$ cat src/rtl/rgb_pattern_controller_pkg.sv
// Shared types and colour table for the RGB pattern sequencer.
// Provides mode_t, SEQ_LEN, COLOR_TABLE, next_index() and next_mode().
package rgb_seq_pkg;

  typedef enum logic [1:0] {
    OFF    = 2'd0,
    MANUAL = 2'd1,
    AUTO   = 2'd2,
    BLINK  = 2'd3
  } mode_t;

  localparam int SEQ_LEN = 6;

  // Element 0 is the rightmost entry: R Y G C B M
  localparam logic [SEQ_LEN-1:0][2:0] COLOR_TABLE = {
    3'b101, 3'b100, 3'b110, 3'b010, 3'b011, 3'b001
  };

  function automatic logic [2:0] next_index(
    input logic [2:0] idx
  );
    return (idx == 3'(SEQ_LEN - 1)) ? 3'd0 : idx + 3'd1;
  endfunction

  function automatic mode_t next_mode(
    input mode_t m
  );
    mode_t r;
    unique case (m)
      OFF:     r = MANUAL;
      MANUAL:  r = AUTO;
      AUTO:    r = BLINK;
      default: r = OFF;
    endcase
    return r;
  endfunction

endpackage

$ cat src/rtl/rgb_pattern_controller_if.sv
// Pulse inputs and registered LED/status outputs of the sequencer.
// master: pulse source / observer; slave: the controller.
interface rgb_pattern_controller_if;

  logic       step_pulse;
  logic       mode_pulse;
  logic [2:0] rgb;
  logic [1:0] mode_out;
  logic [2:0] index_out;

  modport master (
    output step_pulse,
    output mode_pulse,
    input  rgb,
    input  mode_out,
    input  index_out
  );

  modport slave (
    input  step_pulse,
    input  mode_pulse,
    output rgb,
    output mode_out,
    output index_out
  );

endinterface

$ cat src/rtl/rgb_pattern_controller_tick_timer.sv
// Free-running tick counter wrapping at a runtime last-count value.
// Ports: clk, rst (sync, active-low), clear, enable, last, terminal.
module tick_timer #(
  parameter int MAX = 12_000_000,
  localparam int W  = (MAX > 2) ? $clog2(MAX) : 1
) (
  input  logic         clk,
  input  logic         rst,
  input  logic         clear,
  input  logic         enable,
  input  logic [W-1:0] last,
  output logic         terminal
);

  logic [W-1:0] cnt;

  assign terminal = enable && (cnt == last);

  always_ff @(posedge clk) begin
    if (!rst) begin
      cnt <= '0;
    end else if (clear || terminal) begin
      cnt <= '0;
    end else if (enable) begin
      cnt <= cnt + 1'b1;
    end
  end

endmodule

$ cat src/rtl/rgb_pattern_controller.sv
// Mode-driven RGB LED sequencer: OFF, MANUAL step, AUTO advance, BLINK.
// Ports: clk, rst (sync, active-low), bus (slave: pulses in, rgb/mode/index out).
module rgb_pattern_controller
  import rgb_seq_pkg::*;
#(
  parameter int  PERIOD_TICKS = 12_000_000,
  localparam int CNT_W = (PERIOD_TICKS > 2) ? $clog2(PERIOD_TICKS) : 1
) (
  input  logic                     clk,
  input  logic                     rst,
  rgb_pattern_controller_if.slave  bus
);

  if (PERIOD_TICKS < 2 || (PERIOD_TICKS % 2) != 0) begin : g_bad_period
    $error("PERIOD_TICKS must be even and >= 2");
  end

  mode_t      mode_q, mode_d;
  logic [2:0] index_q, index_d;
  logic       phase_q, phase_d;

  logic             tmr_clear;
  logic             tmr_en;
  logic             tmr_term;
  logic [CNT_W-1:0] tmr_last;

  logic [2:0] rgb_q;
  logic [1:0] mode_oq;
  logic [2:0] index_oq;

  assign tmr_en = (mode_q == AUTO) || (mode_q == BLINK);

  // BLINK toggles every half period so a full on/off cycle is one period
  assign tmr_last = (mode_q == BLINK)
                  ? CNT_W'(PERIOD_TICKS / 2 - 1)
                  : CNT_W'(PERIOD_TICKS - 1);

  tick_timer #(
    .MAX (PERIOD_TICKS)
  ) u_timer (
    .clk      (clk),
    .rst      (rst),
    .clear    (tmr_clear),
    .enable   (tmr_en),
    .last     (tmr_last),
    .terminal (tmr_term)
  );

  // mode_pulse > step_pulse > terminal; a step that lands on the
  // terminal count wins and the terminal advance is swallowed
  always_comb begin
    mode_d    = mode_q;
    index_d   = index_q;
    phase_d   = phase_q;
    tmr_clear = !tmr_en;
    if (bus.mode_pulse) begin
      mode_d    = next_mode(mode_q);
      phase_d   = 1'b1;
      tmr_clear = 1'b1;
    end else if (bus.step_pulse && mode_q != OFF) begin
      index_d   = next_index(index_q);
      phase_d   = 1'b1;
      tmr_clear = 1'b1;
    end else if (tmr_term) begin
      if (mode_q == AUTO) begin
        index_d = next_index(index_q);
      end else begin
        phase_d = !phase_q;
      end
    end
  end

  always_ff @(posedge clk) begin
    if (!rst) begin
      mode_q  <= OFF;
      index_q <= 3'd0;
      phase_q <= 1'b1;
    end else begin
      mode_q  <= mode_d;
      index_q <= index_d;
      phase_q <= phase_d;
    end
  end

  logic lit;

  always_comb begin
    lit = 1'b0;
    unique case (mode_q)
      MANUAL:  lit = 1'b1;
      AUTO:    lit = 1'b1;
      BLINK:   lit = phase_q;
      default: lit = 1'b0;
    endcase
  end

  always_ff @(posedge clk) begin
    if (!rst) begin
      rgb_q    <= 3'b000;
      mode_oq  <= OFF;
      index_oq <= 3'd0;
    end else begin
      rgb_q    <= lit ? COLOR_TABLE[index_q] : 3'b000;
      mode_oq  <= mode_q;
      index_oq <= index_q;
    end
  end

  assign bus.rgb       = rgb_q;
  assign bus.mode_out  = mode_oq;
  assign bus.index_out = index_oq;

endmodule

$ cat src/flat_wrapper.sv
// flat-port wrapper written by rule: the top's interface ports become plain ports
module rgb_pattern_controller_flat import rgb_seq_pkg::*;
#(
  parameter int  PERIOD_TICKS = 12_000_000,
  localparam int CNT_W = (PERIOD_TICKS > 2) ? $clog2(PERIOD_TICKS) : 1
)
  (clk, rst, bus_step_pulse, bus_mode_pulse, bus_rgb, bus_mode_out, bus_index_out);
  rgb_pattern_controller_if bus_i ();
  input  logic clk;
  input  logic rst;
  input wire logic [$bits(bus_i.step_pulse)-1:0] bus_step_pulse;
  input wire logic [$bits(bus_i.mode_pulse)-1:0] bus_mode_pulse;
  output wire logic [$bits(bus_i.rgb)-1:0] bus_rgb;
  output wire logic [$bits(bus_i.mode_out)-1:0] bus_mode_out;
  output wire logic [$bits(bus_i.index_out)-1:0] bus_index_out;
  assign bus_i.step_pulse = bus_step_pulse;
  assign bus_i.mode_pulse = bus_mode_pulse;
  assign bus_rgb = bus_i.rgb;
  assign bus_mode_out = bus_i.mode_out;
  assign bus_index_out = bus_i.index_out;
  rgb_pattern_controller #(.PERIOD_TICKS(PERIOD_TICKS)) u_core (.clk(clk), .rst(rst), .bus(bus_i));
endmodule
$ cat config.mk
export PLATFORM = asap7
export DESIGN_NAME = rgb_pattern_controller_flat
export DESIGN_NICKNAME = d
export VERILOG_FILES = /design/src/rtl/rgb_pattern_controller_pkg.sv /design/src/rtl/rgb_pattern_controller_if.sv /design/src/rtl/rgb_pattern_controller_tick_timer.sv /design/src/rtl/rgb_pattern_controller.sv /design/src/flat_wrapper.sv
export SDC_FILE = /design/constraint.sdc
export NUM_CORES = 1
export LEC_CHECK = 0
export ABC_AREA = 1
export BUFFER_PORTS_ARGS = -buffer_cell BUFx4_ASAP7_75t_R
export CAP_MARGIN = 20
export CORE_AREA = 1 1 6.4 11.8
export CORNER = WC
export DETAILED_ROUTE_END_ITERATION = 10
export DIE_AREA = 0 0 7.4 12.8
export PLACE_DENSITY_LB_ADDON = 0.15
export SLEW_MARGIN = 0
export SYNTH_ARGS = -nofsm -noshare
export SYNTH_HDL_FRONTEND = slang
export SYNTH_SLANG_ARGS = --single-unit
$ cat constraint.sdc
# times in ps, capacitances in fF
create_clock -name clk -period 370 [get_ports clk]
set_input_delay 37 -clock clk [delete_from_list [all_inputs] [get_ports clk]]
set_output_delay 37 -clock clk [all_outputs]
set_load 2 [all_outputs]
-- Word level (Yosys, flattened, before mapping)
Memory sizes are Yosys's and may differ from the RTL's. A register that Yosys moved wholly into a read port is not among the register bits.
Index checks and enable logic that the tools add are counted.
W data, S select, Z words.
- output and inout port bits: 8
- bits in read-only memories: 24
- memories kept: 1
- logic and storage cells: 43
- flip-flop bits (word level): 35
- input bits: 4
- reduce and logical (&&, ||, !) cells: 17
- $add $sub $neg: 2
- muxes and demuxes: 9
- bitwise logic cells: 3
- eq/ne operators: 5
- memories (memory ; words ; bits a word ; read ports ; clocked after Yosys merged registers in ; write ports ; line ; source):
    (name not given) ; 8 ; 3 ; 1 ; 1 ; 0 ; rgb_pattern_controller.sv:103 ; rgb_q <= lit ? COLOR_TABLE[index_q] : 3'b000;
- operators by type and width (operator ; count):
    $add A24 B1 Y24 const B ; 1
    $eq A24 B24 Y1 ; 1
    $mux W24 ; 1
    $mux W3 ; 4
    $pmux W2 S3 ; 1
    $reduce_bool A2 Y1 ; 3
    $eq A2 B2 Y1 const B ; 2
    $reduce_and A2 Y1 ; 2
    $reduce_or A2 Y1 ; 2
    $add A3 B1 Y3 const B ; 1
    $eq A3 B3 Y1 const B ; 1
    $logic_not A1 Y1 ; 3
    $not A1 Y1 ; 3
    $reduce_and A3 Y1 ; 1
    $reduce_or A3 Y1 ; 1
    $eq A2 B1 Y1 const B ; 1
    $logic_and A1 B1 Y1 ; 2
    $logic_not A2 Y1 ; 1
    $logic_or A1 B1 Y1 ; 2
    $mux W1 ; 2
    $pmux W1 S2 ; 1

-- Logic depth before layout (Yosys ltp)
Gate-level depths: netlist of run 1.
- depth in word-level cells: 7
- gate-level depth with buffers: 12
- depth with buffers taken out: 10

-- By module
From an unflattened synthesis of run 1, not the netlist that was laid out.
- cells, all modules: 365
- area total of the unflattened synthesis: 45.519 um^2
- modules (own cells, without submodules) (module ; cells an instance ; seq. area each (um^2) ; area an instance (um^2) ; times used):
    tick_timer ; 287 ; 6.998 ; 35.284 ; 1
    rgb_pattern_controller ; 78 ; 4.082 ; 10.235 ; 1

-- Least setup slack after synthesis of run 1
Ideal clock, no wire load.
- path kind: reg2reg
- start point: reg u_core.mode_q[1]
- end point: reg u_core.u_timer.cnt[20]
- library setup time: 30.0 ps
- clock period less this slack: 422.7 ps
- setup slack: -52.7 ps
- buffers on the path: 2
- stages on the path, launching flop included: 12
- arrival time: 392.7 ps
- data required time: 340.0 ps
- cells stage by stage: DFFHQNx1 > BUFx12f > NOR2x2 > INVx4 > NAND3x2 > AOI21x1 > NAND3x1 > AND3x1 > BUFx6f > INVx8 > OR2x2 > AOI21x1
- longest elaborated chain between the ends: 7
- elaborated cells between the ends (all ways): 13
- those cells by class: eq/ne: 3; mux: 3; reduce/logical: 7
- ends and longest elaborated chain (item ; line ; source):
    start, declared ; rgb_pattern_controller.sv:18 ; mode_t mode_q, mode_d;
    start signal, assigned ; rgb_pattern_controller.sv:79 ; mode_q <= mode_d;
    parallel branches: the longest is 7 deep, another holds $mux W24 ; -- ;
    end signal, assigned ; rgb_pattern_controller_tick_timer.sv:25 ; cnt <= cnt + 1'b1;
    end, declared ; rgb_pattern_controller_tick_timer.sv:15 ; logic [W-1:0] cnt;
Several ways; the timed one is not identified.
A chain may end at the register's enable or synchronous reset.

-- Final worst setup path of run 1
- start point: reg u_core.mode_q[0]
- end point: reg u_core.u_timer.cnt[20]
The elaborated chain is that of the path after synthesis.

==> impl_results.md, run 1 <==
- Cells after Synth: 245
- Routed WL per cell: between 1 and 1.5 µm
- Unrepaired setup endpoints after global routing: true
- R2r endpoint: u_core.u_timer.cnt[20]
- Setup WS pre-CTS: -59.1 ps
- Core area: approximately 56 µm²
- Num CTS Buffers: 5
- First-pass GRT wire length: ~940 µm
- Drt first pass iters: 4
- Residual DRC: 0
- Final WL: 579 µm
- Min-delay src: bus_mode_pulse
- Fin nets: 340
- Avg Cell Area, Syn: 0.122 µm²
- Via count: roughly 2.2k
- Leak: 551 nW
- Setup TNS Final: -1615 ps
- Hold path depth: 4
- Arr. time, crit path: 496 ps
- Crit path required time: 430 ps
- Min-delay worst type: in2reg
- CP Launch Point: u_core.mode_q[0]
- Later-pin clock latency in the skew report: between 80 and 90 ps
- Minimum clock period: roughly 440 ps
- Inst Count DP: around 400
- Worst setup SP type: register
- Crit. End Element: register
- Post-Layout Cell Count: between 400 and 500
- Status: finished, violations left
- Tot Pwr: ~0.18 mW
- Worst VDD drop: ~3100 µV
- Max_cap viols: 0
- Cell taking the most area after synthesis: DFFHQNx1
- Post-Layout Inst Area: 39.8 µm²
- Final ANT Viol Nets: 0
- Dpl cell area: 38.0 µm²
- Area Growth Syn to Fin: 33.0%
- M2 Wirelength: approximately 170 µm
- Synth cell types: 32
- Slew HR: 66.0%
- Via count of the first global-routing pass: 2263
- Worst Setup Path Type: reg2reg
- Worst R2R Setup Slack: -66 ps
- FP Rows: 39
- F_max: roughly 2300 MHz
- CTS HTree Levels: 2
- I/O pin total: 12
- Clock sink count: 38
- Worst slew pin tran: between 100 and 150 ps
- Final setup violation count: 28
- Wire length on M4: 22 µm
- Post-synthesis sequential area ratio: approximately 37%
- Pwr dens: 4490 nW/µm²
- # diodes: 0
- Final Hold Viols: 0
- Number of synthesis warnings: 1
- 1st-iter DRT viols: 19
- Mapped Nets: 249
- Fraction of layout cells with a size suffix above 1: 40.9%
- Final WS setup: -66.1 ps
- Worst Skew: around 7.4 ps
- Final HPWL DP: ~480 µm
- Main synth FF type: DFFHQNx1
- M3 wire length: around 370 µm
- Worst-case reg-to-reg path depth: 10
- TritonCTS clock tree: done
- Grt total ovfl: 0
- Largest net degree at the start of global routing: 13
- Slew Viols, Final: 0
- RD Place Congestion: 0.529
- Clock slew at reported path FFs: between 50 and 60 ps
- Starting Density: 53.1%
- Yosys reg bits: 38
- Die area: between 90 and 100 µm²
- Failing checks: negative setup slack
- Count leader, synth: INVx1
- Crit-path max FO: 5
- Synth Cell Area: 29.9 µm²
- Port buffer count: 11
- Top cells by count, synth: 40 x INVx1, 38 x DFFHQNx1, 29 x AND3x1, 29 x NAND2x1, 26 x NOR2x1
- Leading post-synthesis cells by cell area: DFFHQNx1 37%, AND3x1 8.5%, NAND2x1 8.5%, NOR2x1 7.6%, INVx1 5.9%
- Total GRT Usage: between 8 and 9%
- Worst r2r src: u_core.mode_q[0]
- Vias per cell: between 5 and 6
- Hold EP: u_core.mode_q[0]
- Async S/R FF share, synth: 0%
- Fillers: 325
- Die Wd: approximately 7.4 µm
- Die height: approximately 13 µm
- Top-area cell type share of the netlist area: between 30 and 40%
- Longest Clk Path Bufs: 2
- Root Buffer: BUFx2
- Period utilization: 118%
## layout make-up
cell class / count / area (µm²) / area share, %
flip-flops and latches: 38 / 11.1 / 27.9
well taps: 78 / 2.27 / 5.72
multi-input cells: 153 / 15.7 / 39.5
repair buffers: 93 / 7.65 / 19.2
inverters: 45 / 2.20 / 5.54
clock buffers: 7 / 0.773 / 1.94
clock inverters: 1 / 0.0729 / 0.183
## placed cells by master (no fill, tap or decap), drive strengths merged, types with 6 or more instances in the layout
cell / count
NOR2: 28
AND3: 30
NAND2: 29
DFFHQN: 38
AO21: 9
AOI21: 7
BUF: 100
OAI21: 6
INV: 46
AND2: 13
## how the worst max path moves through the flow
stage / end / slack (ps) / cells past startpoint
after floorplan: u_core.u_timer.cnt[20] / -51 / 11
after global placement: u_core.u_timer.cnt[20] / -53 / 12
after detailed placement: u_core.u_timer.cnt[20] / -59 / 10
after CTS: u_core.u_timer.cnt[20] / -61 / 10
after global routing: u_core.u_timer.cnt[20] / -78 / 11
final: u_core.u_timer.cnt[20] / -66 / 10
## flip-flops by register name (all words and copies together) (netlist names)
| signal | flops |
|---|---|
| u_core.u_timer.cnt | 24 |
| u_core.bus.index_out | 3 |
| u_core.bus.rgb | 3 |
| u_core.index_q | 3 |
| u_core.bus.mode_out | 2 |
| u_core.mode_q | 2 |
| u_core.phase_q | 1 |
## repair_timing
item	CTS	global route
hold endpoints to repair	3	0
resized for setup	9	7
pin swaps	7	9
setup buffers	4	6
hold buffers	2	0
endpoints found under the setup margin	28	28
## stage by stage
stage / utilization [%] / hold WS, ps
2_1_floorplan: - / 37.9
3_3_place_gp: 67.4 / 78.7
3_5_place_dp: 67.4 / 78.6
4_1_cts: 70.0 / 13.9
5_1_grt: 70.7 / 12.2
6_report: 70.7 / 16.3
## critical path, stage by stage (launching register included)
cell	delay, ps
DFFHQNx1	115
BUFx3	48
INVx2	13
AO21x1	29
OAI22x1	23
NAND3x1	35
AND3x2	51
BUFx6f	34
INVx8	13
OR2x2	36
AOI21x1	18
## per-layer routing
metal / vias to the layer above / share of wire, % / global-route usage, %
M1: 958 / - / -
M2: 1156 / 30 / 11.9
M3: 47 / 64 / 21.3
M4: 10 / 3.8 / 1.66
M5: 0 / 1.7 / 2.40
M6: 0 / 0 / 0
M7: - / 0 / 0
## where the power goes
| group | switching [mW] | internal [mW] |
|---|---|---|
| clock network | 0.0325 | 0.0295 |
| logic | 0.00925 | 0.00919 |
| registers | 0.000916 | 0.0968 |
| total | 0.0426 | 0.135 |
## logic make-up after synthesis
group	share of synthesized area, %
XOR/XNOR	0.536
AND/OR/NAND/NOR	39.2
flip-flops	37.1
AO/OA/AOI/OAI	11.8
buffers and inverters	11.4
No activity file was read; power rests on OpenSTA's default activity.
==> inputs of run 2 (changes only) <==
--- a/config.mk
+++ b/config.mk
@@ -8,10 +8,10 @@
 export ABC_AREA = 1
 export BUFFER_PORTS_ARGS = -buffer_cell BUFx4_ASAP7_75t_R
 export CAP_MARGIN = 20
-export CORE_AREA = 1 1 6.4 11.8
+export CORE_AREA = 1 1 6.1 11.3
 export CORNER = WC
 export DETAILED_ROUTE_END_ITERATION = 10
-export DIE_AREA = 0 0 7.4 12.8
+export DIE_AREA = 0 0 7.1 12.3
 export PLACE_DENSITY_LB_ADDON = 0.15
 export SLEW_MARGIN = 0
 export SYNTH_ARGS = -nofsm -noshare
==> constraint.sdc (replaced) <==
# times in ps, capacitances in fF
create_clock -name clk -period 447 [get_ports clk]
set_input_delay 89.4 -clock clk [delete_from_list [all_inputs] [get_ports clk]]
set_output_delay 89.4 -clock clk [all_outputs]
set_load 2 [all_outputs]
==> impl_results.md, run 2 (synthesis results as in run 1) <==
- Later-pin clock latency in the skew report: 81 ps (about the same)
- Minimum clock period: 440 ps (+3.55 ps)
- Pwr dens: 3890 nW/µm² (-13%)
- Port buffer count: 11 (unchanged)
- Worst Setup Path Type: reg2reg
- Drt first pass iters: 4 (unchanged)
- Core area: 50.2 µm² (-11%)
- Num CTS Buffers: 5 (unchanged)
- Max FFs per register: 24 (unchanged)
- Dpl cell area: 33.8 µm² (-11%)
- Worst Skew: 7.29 ps (-0.136 ps)
- Total GRT Usage: 8.08% (+0.068 points)
- Status: finished, final reports clean
- Grt total ovfl: 0 (unchanged)
- Longest Clk Path Bufs: 2 (unchanged)
- Commonest cells after routing, fill and taps aside: 39 x INVx1, 38 x DFFHQNx1, 35 x BUFx2, 28 x NAND2x1, 27 x AND3x1
- TritonCTS clock tree: done
- Min-delay worst type: in2reg
- Root Buffer: BUFx2
- Die Wd: 7.10 µm (-4.1%)
- F_max: 2270 MHz (-0.81%)
- Slew Viols, Final: 0 (unchanged)
- Worst setup SP type: register
- Clock slew at reported path FFs: 53 ps (about the same)
- Worst VDD drop: 2770 µV (-12%)
- Residual DRC: 0 (unchanged)
- Final Hold Viols: 0 (unchanged)
- Commonest non-fill, non-tap cell in the layout: INVx1
- Starting Density: 59.6% (+6.5 points)
- 1st-iter DRT viols: 18 (-1)
- Worst slew pin tran: 112 ps (+3.41 ps)
- Final ANT Viol Nets: 0 (unchanged)
- First-pass GRT wire length: 882 µm (-6.4%)
- Via count of the first global-routing pass: 2010 (-11%)
- Final HPWL DP: 419 µm (-13%)
- Crit-path max FO: 10 (+5)
- Period utilization: 98.4% (-20 points)
- Via count: 1970 (-9.3%)
- FP Rows: 37 (-5.1%)
- I/O pin total: 12 (unchanged)
- Die area: 87.3 µm² (-7.8%)
- Fin nets: 294 (-14%)
- Area Growth Syn to Fin: 19.5%
- Routed WL per cell: 1.42 µm (+1.7%)
- Post-Layout Inst Area: 35.7 µm² (-10%)
- # diodes: 0 (unchanged)
- Final setup violation count: 0 (-100%)
- Slew HR: 64.9% (-1.1 points)
- Crit path required time: 508 ps (+78 ps)
- Final WL: 518 µm (-11%)
- Fin util: 71.2% (+0.54 points)
- Max_cap viols: 0 (unchanged)
- Vias per cell: 5.40 (+3.2%)
- Largest net degree at the start of global routing: 12 (-1)
- Fraction of layout cells with a size suffix above 1: 30.6% (-10 points)
- RD Place Congestion: 0.513 (-3.0%)
- CTS HTree Levels: 2 (unchanged)
- Unrepaired setup endpoints after global routing: true
- Crit. End Element: register
- Biggest register: u_core.u_timer.cnt
- Die height: 12.3 µm (-3.9%)
- Leak: 446 nW (-19%)
- Arr. time, crit path: 500 ps (+4 ps)
- Clock sink count: 38 (unchanged)
==> run 2: changes by cell type in the layout (fill, tap and decap cells not counted), moves of 2 or more <==
cell    before  now
BUFx2       73   35
BUFx3        8    2
BUFx4f       0    3
BUFx6f       6    4
AND2x4       2    0
AND2x2      11   13
BUFx10       2    0
==> run 2: critical path, stage by stage (launching register included) <==
cell      delay (ps)
DFFHQNx1         119
INVx3             30
BUFx2             59
AND5x1            70
AND3x1            56
NAND2x1           25
NAND2x1           19
AND3x1            39
==> run 2: power breakdown <==
part | total [mW] | internal, mW | switching, mW
Sequential | 0.0811 | 0.0801 | 0.000933
Clock | 0.0440 | 0.0184 | 0.0256
Combinational | 0.0139 | 0.00648 | 0.00708
Total | 0.139 | 0.105 | 0.0337
==> run 2: timing repair <==
action | in CTS | in global routing
hold endpoints to repair | 0 | 0
hold buffers | 0 | 0
resized for setup | 1 | 5
setup buffers | 6 | 7
pin swaps | 1 | 6
endpoints found under the setup margin | 15 | 25
==> run 2: layer usage <==
layer	wire length, µm	vias to the layer above	GRT usage [%]
M7	0	-	0
M6	0	0	0
M5	11	0	2.40
M4	21	7	2.50
M3	327	40	20.6
M2	157	1058	12.7
M1	-	865	-
==> run 2: metrics by stage <==
| step | setup WS [ps] | power, mW | hold slack, ps | TNS (ps) | cells |
|---|---|---|---|---|---|
| after floorplan | 24.3 | 0.0944 | 75.4 | 0 | 245 |
| after global placement | 6.10 | 0.0970 | 79.0 | 0 | 344 |
| after detailed placement | 1.59 | 0.0971 | 78.0 | 0 | 344 |
| after CTS | 1.71 | 0.139 | 41.9 | 0 | 358 |
| after global routing | -3.60 | 0.143 | 36.8 | -16.0 | 365 |
| final | 7.33 | 0.139 | 43.5 | 0 | 365 |
==> run 2: layout make-up <==
type | count | area [µm²]
clock buffer | 8 | 0.714
fill | 303 | 14.4
inverter | 45 | 2.19
multi-input combinational | 153 | 15.5
sequential | 38 | 11.1
tap | 74 | 2.16
timing repair buffer | 47 | 4.07
==> run 2: worst paths after layout <==
path	from	to	slack, ps	cells after the start
max	u_core.mode_q[1]	u_core.u_timer.cnt[22]	7	7
min	bus_mode_pulse	u_core.mode_q[0]	43	3
max reg2reg	u_core.mode_q[1]	u_core.u_timer.cnt[22]	7	7
min reg2reg	u_core.u_timer.cnt[20]	u_core.u_timer.cnt[20]	80	1
==> inputs of run 3 (changes only) <==
--- a/config.mk
+++ b/config.mk
@@ -13,6 +13,7 @@
 export DETAILED_ROUTE_END_ITERATION = 10
 export DIE_AREA = 0 0 7.1 12.3
 export PLACE_DENSITY_LB_ADDON = 0.15
+export REMOVE_ABC_BUFFERS = 1
 export SLEW_MARGIN = 0
 export SYNTH_ARGS = -nofsm -noshare
 export SYNTH_HDL_FRONTEND = slang
==> impl_results.md, run 3 (synthesis results as in run 1) <==
- Status: finished, final reports clean
- R2r endpoint: u_core.u_timer.cnt[20]
- Max FFs per register: 24 (unchanged)
- Worst Setup Path Type: reg2reg
- Die area: 87.3 µm² (unchanged)
- Post-CTS resize count: 0 (-1)
- Worst hold margin: 45.9 ps (+2.42 ps)
- Worst setup SP type: register
- Fraction of layout cells with a size suffix above 1: 27.0% (-3.6 points)
- Commonest cells after routing, fill and taps aside: 40 x INVx1, 38 x DFFHQNx1, 29 x NAND2x1, 29 x AND3x1, 29 x BUFx2
- Final setup violation count: 0 (unchanged)
- Max_cap viols: 0 (unchanged)
- Root Buffer: BUFx2
- CTS HTree Levels: 2 (unchanged)
- Largest net degree at the start of global routing: 11 (-1)
- Core area: 50.2 µm² (unchanged)
- Worst path slowest cell: DFFHQNx1
- Via count of the first global-routing pass: 1958 (-2.6%)
- Grt total ovfl: 0 (unchanged)
- Crit. End Element: register
- Area Growth Syn to Fin: 16.4%
- CP Cell Sequence: BUFx6f -> NOR2x2 -> NOR2x1 -> OAI21x1 -> NOR2x1 -> NAND3x1 -> AND3x1 -> BUFx6f -> INVx8 -> OR2x2 -> AOI21x1
- Worst Path Buf+Inv: 3 (+1)
- Slew Viols, Final: 0 (unchanged)
- Total GRT Usage: 7.79% (-0.29 points)
- Residual DRC: 0 (unchanged)
- Routed WL per cell: 1.41 µm (-0.44%)
- Period utilization: 97.0% (-1.4 points)
- I/O pin total: 12 (unchanged)
- Worst VDD drop: 2180 µV (-21%)
- CP delay by family, top: simple AND/OR/NAND/NOR gates
- # diodes: 0 (unchanged)
- Longest Clk Path Bufs: 2 (unchanged)
- Inst Count DP: 342 (-0.58%)
- Post-Layout Cell Count: 356 (-2.5%)
- Later-pin clock latency in the skew report: 79 ps (-2 ps)
- F_max: 2310 MHz (+1.4%)
- Worst slew pin tran: 101 ps (-10.8 ps)
- Arr. time, crit path: 489 ps (-11 ps)
- Hold path depth: 3 (unchanged)
- Via count: 1961 (-0.46%)
- Final WL: 503 µm (-2.9%)
- Worst-case reg-to-reg path depth: 11 (+4)
- Sequential cell area: 11.1 µm² (unchanged)
- TritonCTS clock tree: done
- Max incr delay on CP: 95 ps (-24 ps)
- CTS Hold Buffers Added: 0 (unchanged)
- Crit path required time: 503 ps (-5 ps)
- Biggest register: u_core.u_timer.cnt
- Final Hold Viols: 0 (unchanged)
- Clock slew at reported path FFs: 51 ps (-2 ps)
- First-pass GRT wire length: 847 µm (-4.0%)
- Dpl cell area: 33.7 µm² (-0.43%)
- Die height: 12.3 µm (unchanged)
- CP Launch Point: u_core.mode_q[1]
- Final HPWL DP: 416 µm (-0.86%)
- Drt first pass iters: 2 (-2)
- Minimum clock period: 434 ps (-6.09 ps)
- Num CTS Buffers: 5 (unchanged)
- Worst r2r src: u_core.mode_q[1]
- Min-delay src: bus_mode_pulse
- Slew HR: 68.3% (+3.4 points)
- Area of the multi-input gates: 15.4 µm² (-0.56%)
- Hold EP: u_core.mode_q[0]
- FP Rows: 37 (unchanged)
- Final ANT Viol Nets: 0 (unchanged)
- Unrepaired setup endpoints after global routing: true
- Fin nets: 287 (-2.4%)
- Port buffer count: 11 (unchanged)
- Clock sink count: 38 (unchanged)
- Vias per cell: 5.51 (+2.1%)
- Starting Density: 59.6% (unchanged)
- Leak: 424 nW (-4.9%)
- Fillers: 293 (-3.3%)
- Pwr dens: 3740 nW/µm² (-3.9%)
- Post-Layout Inst Area: 34.8 µm² (-2.6%)
- Die Wd: 7.10 µm (unchanged)
- Min-delay worst type: in2reg
- RD Place Congestion: 0.494 (-3.6%)
- Worst Skew: 8.04 ps (+0.754 ps)
- 1st-iter DRT viols: 24 (+6)
- Worst R2R Setup Slack: 13 ps (+6 ps)
- Commonest non-fill, non-tap cell in the layout: INVx1
- Crit-path max FO: 8 (-2)
run 3: worst max-delay path by stage:
| stage | to | slack, ps | cells after the start |
|---|---|---|---|
| floorplan | u_core.u_timer.cnt[20] | -114 | 10 |
| global placement | u_core.u_timer.cnt[9] | 1 | 9 |
| detailed placement | u_core.u_timer.cnt[20] | -4 | 10 |
| CTS | u_core.u_timer.cnt[20] | 0.3 | 11 |
| global route | u_core.u_timer.cnt[20] | -2 | 11 |
| finish | u_core.u_timer.cnt[20] | 13 | 11 |
run 3: tightest hold or removal path, delay by kind of cell:
kind	cells	cell delay (ps)
buf+inv	1	30
simple gates	2	34
run 3: layout make-up:
class | count | share of cell area [%]
flip-flops and latches | 38 | 31.8
multi-input cells | 153 | 44.3
repair buffers | 40 | 10.0
inverters | 45 | 6.24
well taps | 74 | 6.20
clock buffers | 6 | 1.38
run 3: where the power goes:
group          internal [mW]  leakage (nW)  switching (mW)  total (mW)
logic                0.00633           320         0.00712      0.0138
registers             0.0801          97.7        0.000622      0.0808
clock network         0.0121          6.60          0.0235      0.0356
run 3: routing by layer:
| metal | vias to the layer above | routed length, µm | GRT usage (%) |
|---|---|---|---|
| M7 | - | 0 | 0 |
| M6 | 0 | 0 | 0 |
| M5 | 0 | 11 | 2.63 |
| M4 | 9 | 17 | 2.21 |
| M3 | 37 | 313 | 19.5 |
| M2 | 1066 | 161 | 12.6 |
| M1 | 849 | - | - |
run 3: per-stage QoR:
stage	utilization [%]	worst slack, ps	TNS (ps)	total power, mW
2_1_floorplan	-	-114	-1945	0.0923
3_3_place_gp	67.1	1.45	0	0.0971
3_5_place_dp	67.1	-4.10	-33.5	0.0972
4_1_cts	68.5	0.287	0	0.131
5_1_grt	69.4	-2.41	-2.67	0.134
6_report	69.4	13.4	0	0.130
run 3: timing repair:
item                       4_1_cts  5_1_grt
pin swaps                        1        3
setup endpoints to repair       15       17
gates cloned                     0        0
setup buffers                    2        6
